### src/rtl/calc_pkg.sv
// Shared types and constants for the binary-to-BCD result encoder.
//   enc_state_t : encoder FSM states
//   DIGIT_W     : bits per BCD digit / stream token
//   MINUS_CODE  : stream token that stands for the minus sign
package calc_pkg;

  localparam int unsigned DIGIT_W = 4;

  localparam logic [DIGIT_W-1:0] MINUS_CODE = 4'hA;

  typedef enum logic [1:0] {
    IDLE,
    CONVERT,
    FINISH,
    STREAM
  } enc_state_t;

endpackage

### src/rtl/bcd_result_encoder_if.sv
// Request/result/stream bundle between the calculator core, the encoder and
// the display driver.
//   start, value        : conversion request (value sampled when accepted)
//   ready, done         : encoder idle / one-cycle result-valid pulse
//   negative, digits,   : registered result (BCD magnitude, units in [3:0])
//   ndigits             :   and its significant digit count
//   dig_valid, dig_data,: token stream to the display, MS token first
//   dig_last, dig_ready
// master: the side that issues requests and consumes tokens.
// slave : the encoder.
interface bcd_result_encoder_if #(
  parameter int unsigned WIDTH = 16,
  parameter int unsigned NDIG  = 5
);
  import calc_pkg::*;

  logic                    start;
  logic [WIDTH-1:0]        value;
  logic                    ready;
  logic                    done;
  logic                    negative;
  logic [DIGIT_W*NDIG-1:0] digits;
  logic [2:0]              ndigits;
  logic                    dig_valid;
  logic [DIGIT_W-1:0]      dig_data;
  logic                    dig_last;
  logic                    dig_ready;

  modport master (
    output start, value, dig_ready,
    input  ready, done, negative, digits, ndigits,
           dig_valid, dig_data, dig_last
  );

  modport slave (
    input  start, value, dig_ready,
    output ready, done, negative, digits, ndigits,
           dig_valid, dig_data, dig_last
  );

endinterface

### src/rtl/dabble_step.sv
// One double-dabble iteration, purely combinational.
//   scratch_i : current BCD scratch, NDIG nibbles
//   bit_i     : next magnitude bit (MS first) to shift into the units nibble
//   scratch_o : scratch after add-3 on every nibble >= 5, then shift left 1
module dabble_step
  import calc_pkg::*;
#(
  parameter int unsigned NDIG = 5
) (
  input  logic [DIGIT_W*NDIG-1:0] scratch_i,
  input  logic                    bit_i,
  output logic [DIGIT_W*NDIG-1:0] scratch_o
);

  localparam int unsigned SCR_W = DIGIT_W * NDIG;

  logic [SCR_W-1:0] adj_c;

  // Pre-correct each nibble so the shift that follows carries into the next digit.
  always_comb begin
    adj_c = scratch_i;
    for (int k = 0; k < int'(NDIG); k++) begin
      if (scratch_i[k*DIGIT_W +: DIGIT_W] >= DIGIT_W'(5)) begin
        adj_c[k*DIGIT_W +: DIGIT_W] = scratch_i[k*DIGIT_W +: DIGIT_W] + DIGIT_W'(3);
      end
    end
  end

  assign scratch_o = {adj_c[SCR_W-2:0], bit_i};

endmodule

### src/rtl/bcd_result_encoder.sv
// Converts a signed binary calculator result into BCD display digits with a
// sequential double-dabble (one step per clock), then streams the sign and the
// significant digits, most significant first, to the display driver.
//   clk : rising-edge clock
//   RST : asynchronous, active-high reset
//   bus : bcd_result_encoder_if slave port (request, result, token stream)
module bcd_result_encoder
  import calc_pkg::*;
#(
  parameter int unsigned WIDTH = 16,
  parameter int unsigned NDIG  = 5
) (
  input  logic                 clk,
  input  logic                 RST,
  bcd_result_encoder_if.slave  bus
);

  localparam int unsigned SCR_W = DIGIT_W * NDIG;
  localparam int unsigned CNT_W = $clog2(WIDTH + 1);
  localparam int unsigned IDX_W = $clog2(NDIG + 1);
  localparam int unsigned ND_W  = 3;

  // Control state
  enc_state_t         state_q,     state_d;
  logic [CNT_W-1:0]   cnt_q,       cnt_d;
  logic [WIDTH-1:0]   mag_q,       mag_d;
  logic [SCR_W-1:0]   scratch_q,   scratch_d;
  logic               sign_q,      sign_d;
  logic [IDX_W-1:0]   tok_q,       tok_d;

  // Registered outputs
  logic               ready_q,     ready_d;
  logic               done_q,      done_d;
  logic               negative_q,  negative_d;
  logic [SCR_W-1:0]   digits_q,    digits_d;
  logic [ND_W-1:0]    ndigits_q,   ndigits_d;
  logic               dig_valid_q, dig_valid_d;
  logic [DIGIT_W-1:0] dig_data_q,  dig_data_d;
  logic               dig_last_q,  dig_last_d;

  logic [SCR_W-1:0]   step_c;
  logic [ND_W-1:0]    nd_fin_c;

  // Significant digit count: highest nonzero nibble index + 1, never below 1.
  function automatic logic [ND_W-1:0] sig_digits(input logic [SCR_W-1:0] v);
    sig_digits = ND_W'(1);
    for (int k = 1; k < int'(NDIG); k++) begin
      if (v[k*DIGIT_W +: DIGIT_W] != '0) begin
        sig_digits = ND_W'(k + 1);
      end
    end
  endfunction

  // Nibble select by token index (index == digit position, 0 = units).
  function automatic logic [DIGIT_W-1:0] pick(input logic [SCR_W-1:0] v,
                                               input logic [IDX_W-1:0] i);
    pick = '0;
    for (int k = 0; k < int'(NDIG); k++) begin
      if (IDX_W'(k) == i) begin
        pick = v[k*DIGIT_W +: DIGIT_W];
      end
    end
  endfunction

  dabble_step #(
    .NDIG (NDIG)
  ) u_step (
    .scratch_i (scratch_q),
    .bit_i     (mag_q[WIDTH-1]),
    .scratch_o (step_c)
  );

  assign nd_fin_c = sig_digits(scratch_q);

  // Next-state and next-output logic.
  // Token index: the sign slot sits at index ndigits, digits below it, so the
  // index doubles as the nibble position and the units digit is index 0.
  always_comb begin
    state_d     = state_q;
    cnt_d       = cnt_q;
    mag_d       = mag_q;
    scratch_d   = scratch_q;
    sign_d      = sign_q;
    tok_d       = tok_q;
    done_d      = 1'b0;
    negative_d  = negative_q;
    digits_d    = digits_q;
    ndigits_d   = ndigits_q;
    dig_valid_d = dig_valid_q;
    dig_data_d  = dig_data_q;
    dig_last_d  = dig_last_q;

    unique case (state_q)
      IDLE: begin
        if (bus.start && ready_q) begin
          sign_d    = bus.value[WIDTH-1];
          // Two's complement negate; the most negative value maps to 2**(WIDTH-1).
          mag_d     = bus.value[WIDTH-1] ? (~bus.value + WIDTH'(1)) : bus.value;
          scratch_d = '0;
          cnt_d     = '0;
          state_d   = CONVERT;
        end
      end

      CONVERT: begin
        scratch_d = step_c;
        mag_d     = {mag_q[WIDTH-2:0], 1'b0};
        cnt_d     = cnt_q + CNT_W'(1);
        if (cnt_q == CNT_W'(WIDTH - 1)) begin
          state_d = FINISH;
        end
      end

      FINISH: begin
        digits_d    = scratch_q;
        negative_d  = sign_q;
        ndigits_d   = nd_fin_c;
        done_d      = 1'b1;
        dig_valid_d = 1'b1;
        if (sign_q) begin
          tok_d      = IDX_W'(nd_fin_c);
          dig_data_d = MINUS_CODE;
          dig_last_d = 1'b0;
        end else begin
          tok_d      = IDX_W'(nd_fin_c - ND_W'(1));
          dig_data_d = pick(scratch_q, IDX_W'(nd_fin_c - ND_W'(1)));
          dig_last_d = (nd_fin_c == ND_W'(1));
        end
        state_d = STREAM;
      end

      STREAM: begin
        if (dig_valid_q && bus.dig_ready) begin
          if (dig_last_q) begin
            dig_valid_d = 1'b0;
            dig_data_d  = '0;
            dig_last_d  = 1'b0;
            state_d     = IDLE;
          end else begin
            tok_d      = tok_q - IDX_W'(1);
            dig_data_d = pick(digits_q, tok_q - IDX_W'(1));
            dig_last_d = (tok_q == IDX_W'(1));
          end
        end
      end

      default: begin
        state_d = IDLE;
      end
    endcase

    ready_d = (state_d == IDLE);
  end

  // State and output registers.
  always_ff @(posedge clk or posedge RST) begin
    if (RST) begin
      state_q     <= IDLE;
      cnt_q       <= '0;
      mag_q       <= '0;
      scratch_q   <= '0;
      sign_q      <= 1'b0;
      tok_q       <= '0;
      ready_q     <= 1'b1;
      done_q      <= 1'b0;
      negative_q  <= 1'b0;
      digits_q    <= '0;
      ndigits_q   <= ND_W'(1);
      dig_valid_q <= 1'b0;
      dig_data_q  <= '0;
      dig_last_q  <= 1'b0;
    end else begin
      state_q     <= state_d;
      cnt_q       <= cnt_d;
      mag_q       <= mag_d;
      scratch_q   <= scratch_d;
      sign_q      <= sign_d;
      tok_q       <= tok_d;
      ready_q     <= ready_d;
      done_q      <= done_d;
      negative_q  <= negative_d;
      digits_q    <= digits_d;
      ndigits_q   <= ndigits_d;
      dig_valid_q <= dig_valid_d;
      dig_data_q  <= dig_data_d;
      dig_last_q  <= dig_last_d;
    end
  end

  assign bus.ready     = ready_q;
  assign bus.done      = done_q;
  assign bus.negative  = negative_q;
  assign bus.digits    = digits_q;
  assign bus.ndigits   = ndigits_q;
  assign bus.dig_valid = dig_valid_q;
  assign bus.dig_data  = dig_data_q;
  assign bus.dig_last  = dig_last_q;

endmodule

### src/flat_wrapper.sv
// flat-port wrapper written by rule: the top's interface ports become plain ports
module bcd_result_encoder_flat import calc_pkg::*;
#(
  parameter int unsigned WIDTH = 16,
  parameter int unsigned NDIG  = 5
)
  (clk, RST, bus_start, bus_value, bus_dig_ready, bus_ready, bus_done, bus_negative, bus_digits, bus_ndigits, bus_dig_valid, bus_dig_data, bus_dig_last);
  bcd_result_encoder_if #(.WIDTH(WIDTH), .NDIG(NDIG)) bus_i ();
  input  logic clk;
  input  logic RST;
  input wire logic [$bits(bus_i.start)-1:0] bus_start;
  input wire logic [$bits(bus_i.value)-1:0] bus_value;
  input wire logic [$bits(bus_i.dig_ready)-1:0] bus_dig_ready;
  output wire logic [$bits(bus_i.ready)-1:0] bus_ready;
  output wire logic [$bits(bus_i.done)-1:0] bus_done;
  output wire logic [$bits(bus_i.negative)-1:0] bus_negative;
  output wire logic [$bits(bus_i.digits)-1:0] bus_digits;
  output wire logic [$bits(bus_i.ndigits)-1:0] bus_ndigits;
  output wire logic [$bits(bus_i.dig_valid)-1:0] bus_dig_valid;
  output wire logic [$bits(bus_i.dig_data)-1:0] bus_dig_data;
  output wire logic [$bits(bus_i.dig_last)-1:0] bus_dig_last;
  assign bus_i.start = bus_start;
  assign bus_i.value = bus_value;
  assign bus_i.dig_ready = bus_dig_ready;
  assign bus_ready = bus_i.ready;
  assign bus_done = bus_i.done;
  assign bus_negative = bus_i.negative;
  assign bus_digits = bus_i.digits;
  assign bus_ndigits = bus_i.ndigits;
  assign bus_dig_valid = bus_i.dig_valid;
  assign bus_dig_data = bus_i.dig_data;
  assign bus_dig_last = bus_i.dig_last;
  bcd_result_encoder #(.WIDTH(WIDTH), .NDIG(NDIG)) u_core (.clk(clk), .RST(RST), .bus(bus_i));
endmodule
### config.mk
export PLATFORM = asap7
export DESIGN_NAME = bcd_result_encoder_flat
export DESIGN_NICKNAME = d
export VERILOG_FILES = /design/src/rtl/calc_pkg.sv /design/src/rtl/bcd_result_encoder_if.sv /design/src/rtl/dabble_step.sv /design/src/rtl/bcd_result_encoder.sv /design/src/flat_wrapper.sv
export SDC_FILE = /design/constraint.sdc
export NUM_CORES = 1
export LEC_CHECK = 0
export BUFFER_PORTS_ARGS = -buffer_cell BUFx4_ASAP7_75t_R
export CORE_MARGIN = 2
export CORE_UTILIZATION = 45
export CORNER = TC
export DETAILED_ROUTE_END_ITERATION = 12
export PLACE_DENSITY = 0.73
export SETUP_SLACK_MARGIN = 30.0
export SLEW_MARGIN = 10
export SYNTH_ARGS = -nofsm -noshare
export SYNTH_HDL_FRONTEND = slang
export SYNTH_SLANG_ARGS = --single-unit
### constraint.sdc
# times in ps, capacitances in fF
create_clock -name clk -period 590 [get_ports clk]
set_input_delay 29.5 -clock clk [delete_from_list [all_inputs] [get_ports clk]]
set_output_delay 29.5 -clock clk [all_outputs]
set_load 10 [all_outputs]
After elaboration in Yosys (flattened, before gate mapping)
Cells that the tools add are included.
{ "word_totals": {"latchBits": 0, "input_bits": 20, "out_inout_bits": 32, "mem_bits_rw": 0, "reg_bits": 79, "memories": 0, "romBits": 0} }
{ "classes": {"n_shift": 0, "div_mod_pow": 0, "n_lt_le_gt_ge": 5, "mul": 0, "addsub": 9, "n_mux": 47, "n_reduce_logical": 17, "n_bitwise": 1, "n_eq_ne": 18} }
{ "op_table": {"columns": ["cell", "count"], "rows": [
  ["$mux W4", 17],
  ["$pmux W20 S2", 1],
  ["$mux W16", 2],
  ["$pmux W16 S2", 1],
  ["$ge A4 B3 Y1 const B", 5],
  ["$mux W20", 1],
  ["$mux W3", 6],
  ["$add A16 B1 Y16 const B", 1],
  ["$add A4 B2 Y4 const B", 4],
  ["$not A16 Y16", 1],
  ["$reduce_bool A4 Y1", 4],
  ["$eq A2 B3 Y1 const A", 4],
  ["$mux W2", 6],
  ["$pmux W5 S2", 1],
  ["$pmux W2 S4", 1],
  ["$pmux W4 S2", 1],
  ["$eq A1 B3 Y1 const A", 2],
  ["$eq A3 B1 Y1 const B", 2],
  ["$eq A3 B3 Y1 const A", 2],
  ["$logic_not A3 Y1", 2],
  ["$mux W1", 6],
  ["$ne A2 B1 Y1 const B", 3],
  ["$pmux W3 S2", 1],
  ["$reduce_and A2 Y1", 3],
  ["13 further kinds", 20]
]} }

Logic depth before layout (Yosys ltp)
Gate-level depths: netlist of the first run.
{ "logic_depth": {"word_depth": 14, "ltp_mapped": 7, "mapped_depth_nobuf": 5} }

By module
Synthesis of the first run repeated with hierarchy kept, for this count alone.
{ "unflattened": {"cells_unflattened": 493, "area_unflattened_um2": 68.570} }
{ "modules_own_cells": {"columns": ["mod", "area_per_inst_um2", "instances", "cells_per_inst"], "rows": [
  ["bcd_result_encoder", 62.607, 1, 432],
  ["dabble_step", 5.963, 1, 61]
]} }

Worst setup path before layout of the first run
OpenSTA, ideal clock, no wires.
{ "synth_path": {"path_kind": "register to register", "start": "reg u_core.scratch_q[14]", "end": "reg u_core.dig_data_q[2] (netlist: u_core.bus.dig_data[2])", "arrival_ps": 235.2, "path_slack_ps": 333.5, "setup_ps": 21.4, "period_less_slack_ps": 256.5, "required_time_ps": 568.6, "stages_incl_launch_ff": 8, "cell_sequence": "DFFASRHQNx1 BUFx6f AND4x1 BUFx6f AND4x2 AO21x1 AO221x1 AO222x2"} }
{ "synth_via": {"elab_chain_cells": 12, "word_cells_on_any_way": 16, "cone_classes": "add/sub (1); eq/ne (4); mux (9); reduce/logical (2)"} }
{ "synth_rtl": {"columns": ["element", "line", "text"], "rows": [
  ["start: declaration", "bcd_result_encoder.sv:27", "logic [SCR_W-1:0] scratch_q, scratch_d;"],
  ["start signal: assignment", "bcd_result_encoder.sv:176", "scratch_q <= scratch_d;"],
  ["$reduce_bool A4 Y1", "bcd_result_encoder.sv:48", "if (v[k*DIGIT_W +: DIGIT_W] != '0) begin"],
  ["$mux W3 (2 in a row)", "bcd_result_encoder.sv:48", null],
  ["$sub A3 B1 Y3", "bcd_result_encoder.sv:126", "dig_data_d = pick(scratch_q, IDX_W'(nd_fin_c - ND_W'(1)));"],
  ["$logic_not A3 Y1", "bcd_result_encoder.sv:59", "if (IDX_W'(k) == i) begin"],
  ["$mux W4 (4 in a row)", "bcd_result_encoder.sv:59", null],
  ["$mux W4 (*)", "bcd_result_encoder.sv:59", null],
  ["$mux W4 (*)", "bcd_result_encoder.sv:120", "if (sign_q) begin"],
  ["$pmux W4 S2 (*)", "bcd_result_encoder.sv:93", "unique case (state_q)"],
  ["end signal: assignment", "bcd_result_encoder.sv:185", "dig_data_q <= dig_data_d;"],
  ["end: declaration", "bcd_result_encoder.sv:38", "logic [DIGIT_W-1:0] dig_data_q, dig_data_d;"]
]} }
Every way passes the cells marked *; elsewhere a longest branch is shown, timed or not.
A chain may end at the register's enable or synchronous reset.

Final worst setup path of the first run
{ "layout_path": {"start": "reg u_core.state_q[0]", "end": "reg u_core.dig_data_q[3] (netlist: u_core.bus.dig_data[3])"} }
{ "layout_via": {"elab_chain_cells": 3, "word_cells_on_any_way": 6, "cone_classes": "eq/ne (3); mux (1); reduce/logical (2)"} }
{ "layout_rtl": {"columns": ["element", "line", "text"], "rows": [
  ["start: declaration", "bcd_result_encoder.sv:24", "enc_state_t state_q, state_d;"],
  ["start signal: assignment", "bcd_result_encoder.sv:173", "state_q <= state_d;"],
  ["$eq A2 B2 Y1", "bcd_result_encoder.sv:93", null],
  ["$ne A2 B1 Y1 (no source line) / $reduce_bool A2 Y1 (equally long branches)", null, null],
  ["$reduce_and A2 Y1 (no source line)", null, null]
]} }
Parallel ways exist; a longest one is shown, timed or not.

==> results of run 1 <==
-- through the flow --
stage / instances / hold slack [ps] / utilization, %
6_report: 711 / 4.969 / 53.54
5_1_grt: 711 / 3.842 / 53.54
3_3_place_gp: 691 / 58.00 / 52.12
3_5_place_dp: 691 / 57.90 / 52.12
4_1_cts: 711 / 4.785 / 53.54
2_1_floorplan: 575 / 40.44 / -
-- state kept, by name, indices dropped and copies added (netlist names), 2 cells and up --
register	count
u_core.tok_q	3
u_core.bus.digits	20
u_core.state_q	2
u_core.cnt_q	5
u_core.bus.dig_data	4
u_core.mag_q	16
u_core.bus.ndigits	3
u_core.scratch_q	20
-- kinds of logic after synthesis --
logic type / share of synthesized area, %
AOI/OAI and AO/OA: 26.33
buffers and inverters: 8.238
other: 0.06386
DFF: 43.72
and+or+nand+nor: 17.20
xor gates and xnor gates: 4.449
-- layer usage --
layer | part of all wire, % | up-vias | GRT usage [%] | routed length [um]
M5 | 1.6 | 0 | 1.375 | 23
M2 | 39 | 2811 | 14.85 | 552
M7 | 0 | - | 0 | 0
M4 | 9.4 | 26 | 2.382 | 135
M6 | 0 | 0 | 0 | 0
M3 | 50 | 266 | 13.40 | 722
M1 | - | 1883 | - | -
-- power by group through the flow --
stage	clock, mW	combinational (mW)	sequential [mW]
3_3_place_gp	0	0.571	0.317
4_1_cts	0.107	0.577	0.315
6_report	0.107	0.576	0.315
2_1_floorplan	0	0.514	0.290
3_5_place_dp	0	0.575	0.319
5_1_grt	0.112	0.599	0.320
-- cells in the mapped netlist (all sizes together) --
library cell	n
OAI21	7
OA222	4
NAND2	24
OR4	6
INV	72
OA211	8
TIEHI	1
NOR2	17
AO21	48
OA22	3
AO222	1
XNOR2	11
AOI211	1
AND4	6
OAI22	13
AO221	4
AOI21	5
AND2	11
OA21	54
AO32	17
AND3	24
BUF	29
OR3	34
DFFASRHQN	79
OR5	1
XOR2	8
OR2	9
-- worst min-delay path by stage --
stage	from	endpoint	slack (ps)
floorplan	bus_value[0]	u_core.mag_q[0]	40
global route	bus_value[15]	u_core.sign_q	4
global placement	u_core.mag_q[15]	u_core.scratch_q[0]	58
CTS	bus_value[15]	u_core.sign_q	5
finish	RST	u_core.mag_q[1]	5
detailed placement	u_core.mag_q[15]	u_core.scratch_q[0]	58
-- area by class of cell --
type / instances / area [um2]
flip-flops and latches: 79 / 29.95
tie cells: 79 / 3.455
clock buffers: 15 / 1.720
fillers: 774 / 69.20
inverters: 72 / 3.178
well taps: 90 / 2.624
multi-input cells: 316 / 32.86
repair buffers: 59 / 5.847
clock inverters: 1 / 0.1021
-- repair_timing --
action / 4_1_cts / 5_1_grt
resized for setup: 0 / 0
hold endpoints to repair: 3 / 0
hold buffers: 4 / 0
==> run metrics, run 1 <==
IO Count=52; cts bufs inserted=9; Syn Inst Count=497; register area share after synthesis=43.72%; Final WS setup=205.7 ps; fmax=2.602 GHz; initial core utilization=45.99%; Max VDD drop=2.198 mV; vias per inst=7.013; Yosys cell types=35; clock slew at reported path FFs=24 ps; DRT Pass-1 Iters=3; Die W=16.34 um; pwr dens=12510 nW/um2; period utilization=65.13%; Setup-failing EPs final=0; CTS tree=built; setup slack at placement=219.1 ps; Core ar.=148.9 um2; WP depth=6; DR WL/cell=2.015 um; chip height=16.34 um; design area=79.74 um2; flop-to-flop setup slack=206 ps; Clock Root Buffer=BUFx4; vias after detailed routing=4986; CP startpoint=u_core.state_q[0]; Leakage=54.40 nW; grt total ovfl=0; CP Capture Point=u_core.bus.dig_data[3]; Worst Path Arrival=431 ps; synth warn=1; Initial DRC Count=168; internal power=0.5346 mW; register bit total from synthesis=79; placement row count=45; clock power share=10.7%; fin. max-slew vios=0; first-pass GRT wire length=2286 um; CP cell instances=INVx1, BUFx3, OA21x2, OR3x1, NOR2x1, AO221x2; drt total wl=1433 um; CTS sink cnt=79; min-delay worst type=in2async; worst-margin pin slew=210.1 ps; post-synth top area cell=DFFASRHQNx1; post-synth top area share=43.72%; Synth Cell Area=68.50 um2; RR Startpoint=u_core.state_q[0]; Placed Instance Area=77.62 um2; largest net degree at the start of global routing=43; I/O Buffers=51; Synth area leaders=DFFASRHQNx1, OA21x2, AO21x1, INVx1, OR3x1; sequential power share=31.6%; Critical Path RT=636 ps; critical path type=reg2reg; clock tree buffer depth=2; switching part of the total=46.39%; Final Hold Fails=0; Detailed Place HPWL=1087 um; die area=266.9 um2; slowest CP cell=DFFASRHQNx1; crit path time final=384.3 ps; R2R Path End=u_core.bus.dig_data[3]; Setup Buffers After CTS=0; Power Total=0.9972 mW; Area Growth Syn to Fin=16.41%; vias in the first global route=4503; unrepaired setup endpoints after global routing=no; Maximum Capacitance Violations=0; clock skew=4.310 ps; CP delay by family, top=buffers and inverters; count of nets after finishing=636; n_diodes=0; Worst R2R Path Depth=6; Antenna Nets Post-Route=0; CTS HTree Levels=3; mean post-synth cell area=0.1378 um2; status=complete, no violations; Rel. slew slack=34.36%; Worst setup SP type=flop; slowest stage delay, CP=104 ps; TNS Setup=0 ps; Logic pwr share=57.7%; worst path bufs/invs=2; Residual DRC=0; overall routing resource usage=6.596%; Setup crit end kind=flop; Psw=0.4626 mW; Critical Path Fanout Max=24; Clk Latency, worst-skew pair=65 ps; routability cong.=0.5811; most frequent cells in the layout=DFFASRHQNx1, TIEHIx1, INVx1; fraction of layout instances using a drive strength above 1=30.76%
Note: power is estimated with default switching activity, not from simulation.
==> run 2, diff against run 1 <==
--- a/config.mk
+++ b/config.mk
@@ -5,12 +5,13 @@
 export SDC_FILE = /design/constraint.sdc
 export NUM_CORES = 1
 export LEC_CHECK = 0
+export ABC_AREA = 1
 export BUFFER_PORTS_ARGS = -buffer_cell BUFx4_ASAP7_75t_R
 export CORE_MARGIN = 2
 export CORE_UTILIZATION = 45
 export CORNER = TC
 export DETAILED_ROUTE_END_ITERATION = 12
-export PLACE_DENSITY = 0.73
+export PLACE_DENSITY = 0.76
 export SETUP_SLACK_MARGIN = 30.0
 export SLEW_MARGIN = 10
 export SYNTH_ARGS = -nofsm -noshare
==> constraint.sdc (replaced) <==
# times in ps, capacitances in fF
create_clock -name clk -period 340 [get_ports clk]
set_input_delay 17 -clock clk [delete_from_list [all_inputs] [get_ports clk]]
set_output_delay 17 -clock clk [all_outputs]
set_load 10 [all_outputs]
==> run metrics, run 2 <==
CP cell instances=INVx4, NOR2x2, AO21x1, INVx2, AO21x1, AO21x1, OA21x2; DRT Pass-1 Iters=3; status=complete, no violations; routability cong.=0.6233; # fillers=783; critical path type=reg2reg; RR Startpoint=u_core.state_q[0]; IO Count=52; post-synth top area cell=DFFASRHQNx1; initial core utilization=46.36%; vias after detailed routing=4885; fraction of layout instances using a drive strength above 1=22.67%; Maximum Capacitance Violations=0; most frequent cell after synthesis=INVx1; Synth Cell Area=69.65 um2; I/O Buffers=51; Final Core Density=54.94%; unrepaired setup endpoints after global routing=no; post-CTS sizing=0; hold path start=bus_value[0]; drt total wl=1388 um; synth warn=1; Antenna Nets Post-Route=0; chip height=16.44 um; DR WL/cell=1.836 um; count of nets after finishing=682; min-delay worst type=in2reg; largest net degree at the start of global routing=49; Leakage=55.05 nW; CTS tree=built; slowest CP cell=DFFASRHQNx1; Logic pwr share=60.6%; overall routing resource usage=6.398%; flop-to-flop setup slack=47 ps; Core ar.=150.2 um2; Die W=16.44 um; worst-margin pin slew=177.8 ps; Synth area leaders=DFFASRHQNx1, AO21x1, NOR2x1, INVx1, AO32x1; sequential power share=29.8%; Worst Path Arrival=338 ps; Area Growth Syn to Fin=18.53%; Final WS setup=47.19 ps; setup slack at placement=52.68 ps; Psw=0.8244 mW; cell mode on critical path=AO21x1; clock tree buffer depth=2; Critical Path Fanout Max=24; placement row count=45; CTS Hold Bufs=10; clock slew at reported path FFs=22 ps; vias per inst=6.462; CTS sink cnt=79; Setup crit end kind=flop; Yosys cell types=31; CP startpoint=u_core.state_q[0]; mean post-synth cell area=0.1332 um2; Worst setup SP type=flop; Primary FF master, synth=DFFASRHQNx1; Setup Buffers After CTS=0; commonest non-fill, non-tap cell in the layout=INVx1; period utilization=86.12%; clock power share=9.6%; top post-synthesis cells by count=INVx1, DFFASRHQNx1, AO21x1; Post-synth ARST share=100.0%; slowest stage delay, CP=74 ps; die area=270.3 um2; Final Hold Fails=0; Syn Inst Count=523; register bit total from synthesis=79; CTS HTree Levels=3; cts bufs inserted=9; fin. max-slew vios=0; crit path time final=292.8 ps; Initial DRC Count=145; most frequent cells in the layout=INVx1, DFFASRHQNx1, TIEHIx1; clock skew=4.051 ps; Residual DRC=0; TNS Setup=0 ps; Rel. slew slack=44.42%; switching part of the total=47.60%; Setup-failing EPs final=0; register area share after synthesis=43.00%; n_diodes=0; fmax=3.415 GHz; Critical Path RT=385 ps; Clock Root Buffer=BUFx4; Clk Latency, worst-skew pair=62 ps; Max VDD drop=4.814 mV; pwr dens=20980 nW/um2; post-synth top area share=43.00%; vias in the first global route=4483; first-pass GRT wire length=2250 um; Detailed Place HPWL=1107 um; internal power=0.9075 mW; grt total ovfl=0
[run 2: layout make-up]
| class | instances | area (um2) | area share, % |
|---|---|---|---|
| Sequential cell | 79 | 29.95 | 36.28 |
| Tap cell | 90 | 2.624 | 3.179 |
| Timing Repair Buffer | 70 | 6.823 | 8.266 |
| Multi-Input combinational cell | 314 | 33.18 | 40.20 |
| Inverter | 109 | 4.928 | 5.970 |
| Clock buffer | 15 | 1.589 | 1.925 |
| Tie cell | 79 | 3.455 | 4.186 |
[run 2: final timing paths]
kind	endpoint	cells past startpoint
max in group asynchronous	u_core.bus.digits[13]	4
min in group asynchronous	u_core.mag_q[13]	3
hold reg to reg	u_core.mag_q[0]	2
setup reg to reg	u_core.bus.dig_last	7
setup / recovery	u_core.bus.dig_last	7
hold / removal	u_core.mag_q[0]	3
[run 2: cell families (layout without fill, tap and decap cells)]
| kind of cell | after synthesis | after routing | share of synthesized area, % |
|---|---|---|---|
| other cells | 1 | 79 | 0.06280 |
| buf+inv | 129 | 194 | 9.295 |
| compound gates | 151 | 151 | 23.30 |
| xor+xnor | 16 | 16 | 3.684 |
| simple gates | 147 | 147 | 20.66 |
| flops | 79 | 79 | 43.00 |
[run 2: critical path: cells and delay by family, from the launching register on]
kind / cells / cell delay [ps]
AND/OR/NAND/NOR: 1 / 16
flip-flops: 1 / 74
AO/OA/AOI/OAI: 4 / 113
buffers and inverters: 2 / 67
[run 2: metal layers]
layer	part of all wire, %	global-route usage [%]	wire length [um]
M6	0	0	0
M5	2.3	1.955	32
M2	38	15.01	530
M7	0	0	0
M4	12	2.143	167
M3	47	12.19	657
[run 2: stage by stage]
step           std cells  instance area (um2)  hold WS [ps]  power, mW
5_1_grt              756                82.55         1.273      1.801
3_5_place_dp         730                80.16         53.74      1.570
3_3_place_gp         730                80.16         53.39      1.555
6_report             756                82.55         4.993      1.732
2_1_floorplan        601                73.08         25.46      1.388
4_1_cts              755                82.48        0.5481      1.738
[run 2: power by group through the flow]
| stage | clock network, mW | logic [mW] | registers [mW] |
|---|---|---|---|
| floorplan | 0 | 0.881 | 0.507 |
| global placement | 0 | 1.03 | 0.521 |
| detailed placement | 0 | 1.05 | 0.524 |
| CTS | 0.169 | 1.05 | 0.516 |
| global route | 0.178 | 1.10 | 0.523 |
| finish | 0.166 | 1.05 | 0.516 |
==> run 3, diff against run 2 <==
--- a/config.mk
+++ b/config.mk
@@ -6,7 +6,7 @@
 export NUM_CORES = 1
 export LEC_CHECK = 0
 export ABC_AREA = 1
-export BUFFER_PORTS_ARGS = -buffer_cell BUFx4_ASAP7_75t_R
+export BUFFER_PORTS_ARGS = -buffer_cell BUFx2_ASAP7_75t_R
 export CORE_MARGIN = 2
 export CORE_UTILIZATION = 45
 export CORNER = TC
==> run metrics, run 3 (synthesis gave the netlist of run 2 again) <==
status=finished, violations left; violated checks=negative hold slack; IO Count=52; area occupied by multi-input gates=33.18 um2; placement row count=45; Critical Path RT=397 ps; Rel. slew slack=40.62%; largest net degree at the start of global routing=49; min-delay worst type=in2async; clock skew=3.661 ps; DRT Pass-1 Iters=4; die area=270.3 um2; Maximum Capacitance Violations=0; M3 WL=677 um; most frequent cells in the layout=INVx1, DFFASRHQNx1, TIEHIx1; DR WL/cell=1.864 um; unrepaired setup endpoints after global routing=no; drt total wl=1415 um; n_diodes=0; slowest CP cell=DFFASRHQNx1; period utilization=85.56%; switching part of the total=48.58%; CP cell instances=NAND2x2, NOR2x2, NAND2x2, INVx1, NAND2x1, NAND2x1, AOI21x1, OAI22x1; commonest non-fill, non-tap cell in the layout=INVx1; clock power share=9.9%; fmax=3.438 GHz; routability cong.=0.6109; Setup-failing EPs final=0; crit path time final=290.9 ps; Critical Path Fanout Max=8; Clk Latency, worst-skew pair=63 ps; fraction of layout instances using a drive strength above 1=23.02%; chip height=16.44 um; CTS sink cnt=79; first-pass GRT wire length=2263 um; Worst Path Arrival=348 ps; Psw=0.8247 mW; clock tree buffer depth=2; Detailed Place HPWL=1124 um; Logic pwr share=59.7%; Leakage=52.00 nW; Clock Root Buffer=BUFx4; Area Growth Syn to Fin=16.66%; worst path bufs/invs=1; Antenna Nets Post-Route=0; Final WS setup=49.11 ps; TNS Setup=0 ps; area taken by flip-flops and latches=29.95 um2; Residual DRC=0; fin. max-slew vios=0; Initial DRC Count=182; initial core utilization=46.36%; vias after detailed routing=4982; vias per inst=6.564; grt total ovfl=0; cts bufs inserted=9; Die W=16.44 um; slowest stage delay, CP=90 ps; I/O Buffers=51; Max VDD drop=4.368 mV; CP delay by family, top=simple AND/OR/NAND/NOR gates; critical path type=reg2reg; Setup crit end kind=flop; CTS tree=built; vias in the first global route=4608; Worst setup SP type=flop; setup slack at placement=55.30 ps; overall routing resource usage=6.454%; pwr dens=20890 nW/um2; sequential power share=30.4%; # fillers=788; Setup Buffers After CTS=0; internal power=0.8730 mW; Final Hold Fails=2; WHS=-0.8753 ps; M2 wire length=533 um; count of nets after finishing=684; Core ar.=150.2 um2; M4 WL=182 um; worst-margin pin slew=190.0 ps; clock slew at reported path FFs=22 ps; CTS HTree Levels=3
## run 3: layout make-up
type	count	share of cell area (%)
multi-input cells	314	40.84
repair buffers	72	6.747
flip-flops and latches	79	36.86
inverters	109	6.065
well taps	90	3.230
tie cells	79	4.253
clock buffers	16	2.010
## run 3: power by group through the flow
stage          combinational (mW)  clock, mW  sequential, mW
2_1_floorplan               0.881          0           0.507
3_3_place_gp                0.998          0           0.522
3_5_place_dp                 1.01          0           0.524
4_1_cts                      1.02      0.170           0.516
5_1_grt                      1.06      0.180           0.524
6_report                     1.01      0.167           0.516
## run 3: tightest hold or removal path: stages
cell and delay [ps]:
BUFx2 15, BUFx2 18, INVx2 56
## run 3: worst paths after layout
path                                            from                   end  slack [ps]  depth (start not counted)
worst min register to register       u_core.mag_q[0]       u_core.mag_q[0]          68                          2
min in group clk                       bus_value[11]      u_core.mag_q[11]           5                          4
worst max-delay path            u_core.scratch_q[16]       u_core.tok_q[1]          49                          8
worst min-delay path                             RST       u_core.cnt_q[3]        -0.9                          3
worst max register to register  u_core.scratch_q[16]       u_core.tok_q[1]          49                          8
max in group asynchronous                        RST  u_core.scratch_q[15]         220                          4
## run 3: what timing repair did
item	4_1_cts	5_1_grt
hold endpoints to repair	40	2
gates resized for setup	0	0
hold buffers	11	2
## run 3: routing by layer
metal	global-route usage [%]	share of wire (%)
M2	14.97	38
M3	12.63	48
M4	2.260	13
M5	1.636	1.5
M6	0	0
M7	0	0
## run 3: metrics by stage
step                      utilization, %  cells  hold slack, ps  total power, mW  instance area, um2
after floorplan                        -    601           25.46            1.388               73.08
after global placement             52.36    730           47.71            1.520               78.67
after detailed placement           52.36    730           48.03            1.536               78.67
after CTS                          53.98    757          0.3084            1.703               81.11
after global routing               54.08    759          0.4966            1.766               81.25
final                              54.08    759         -0.8753            1.698               81.25
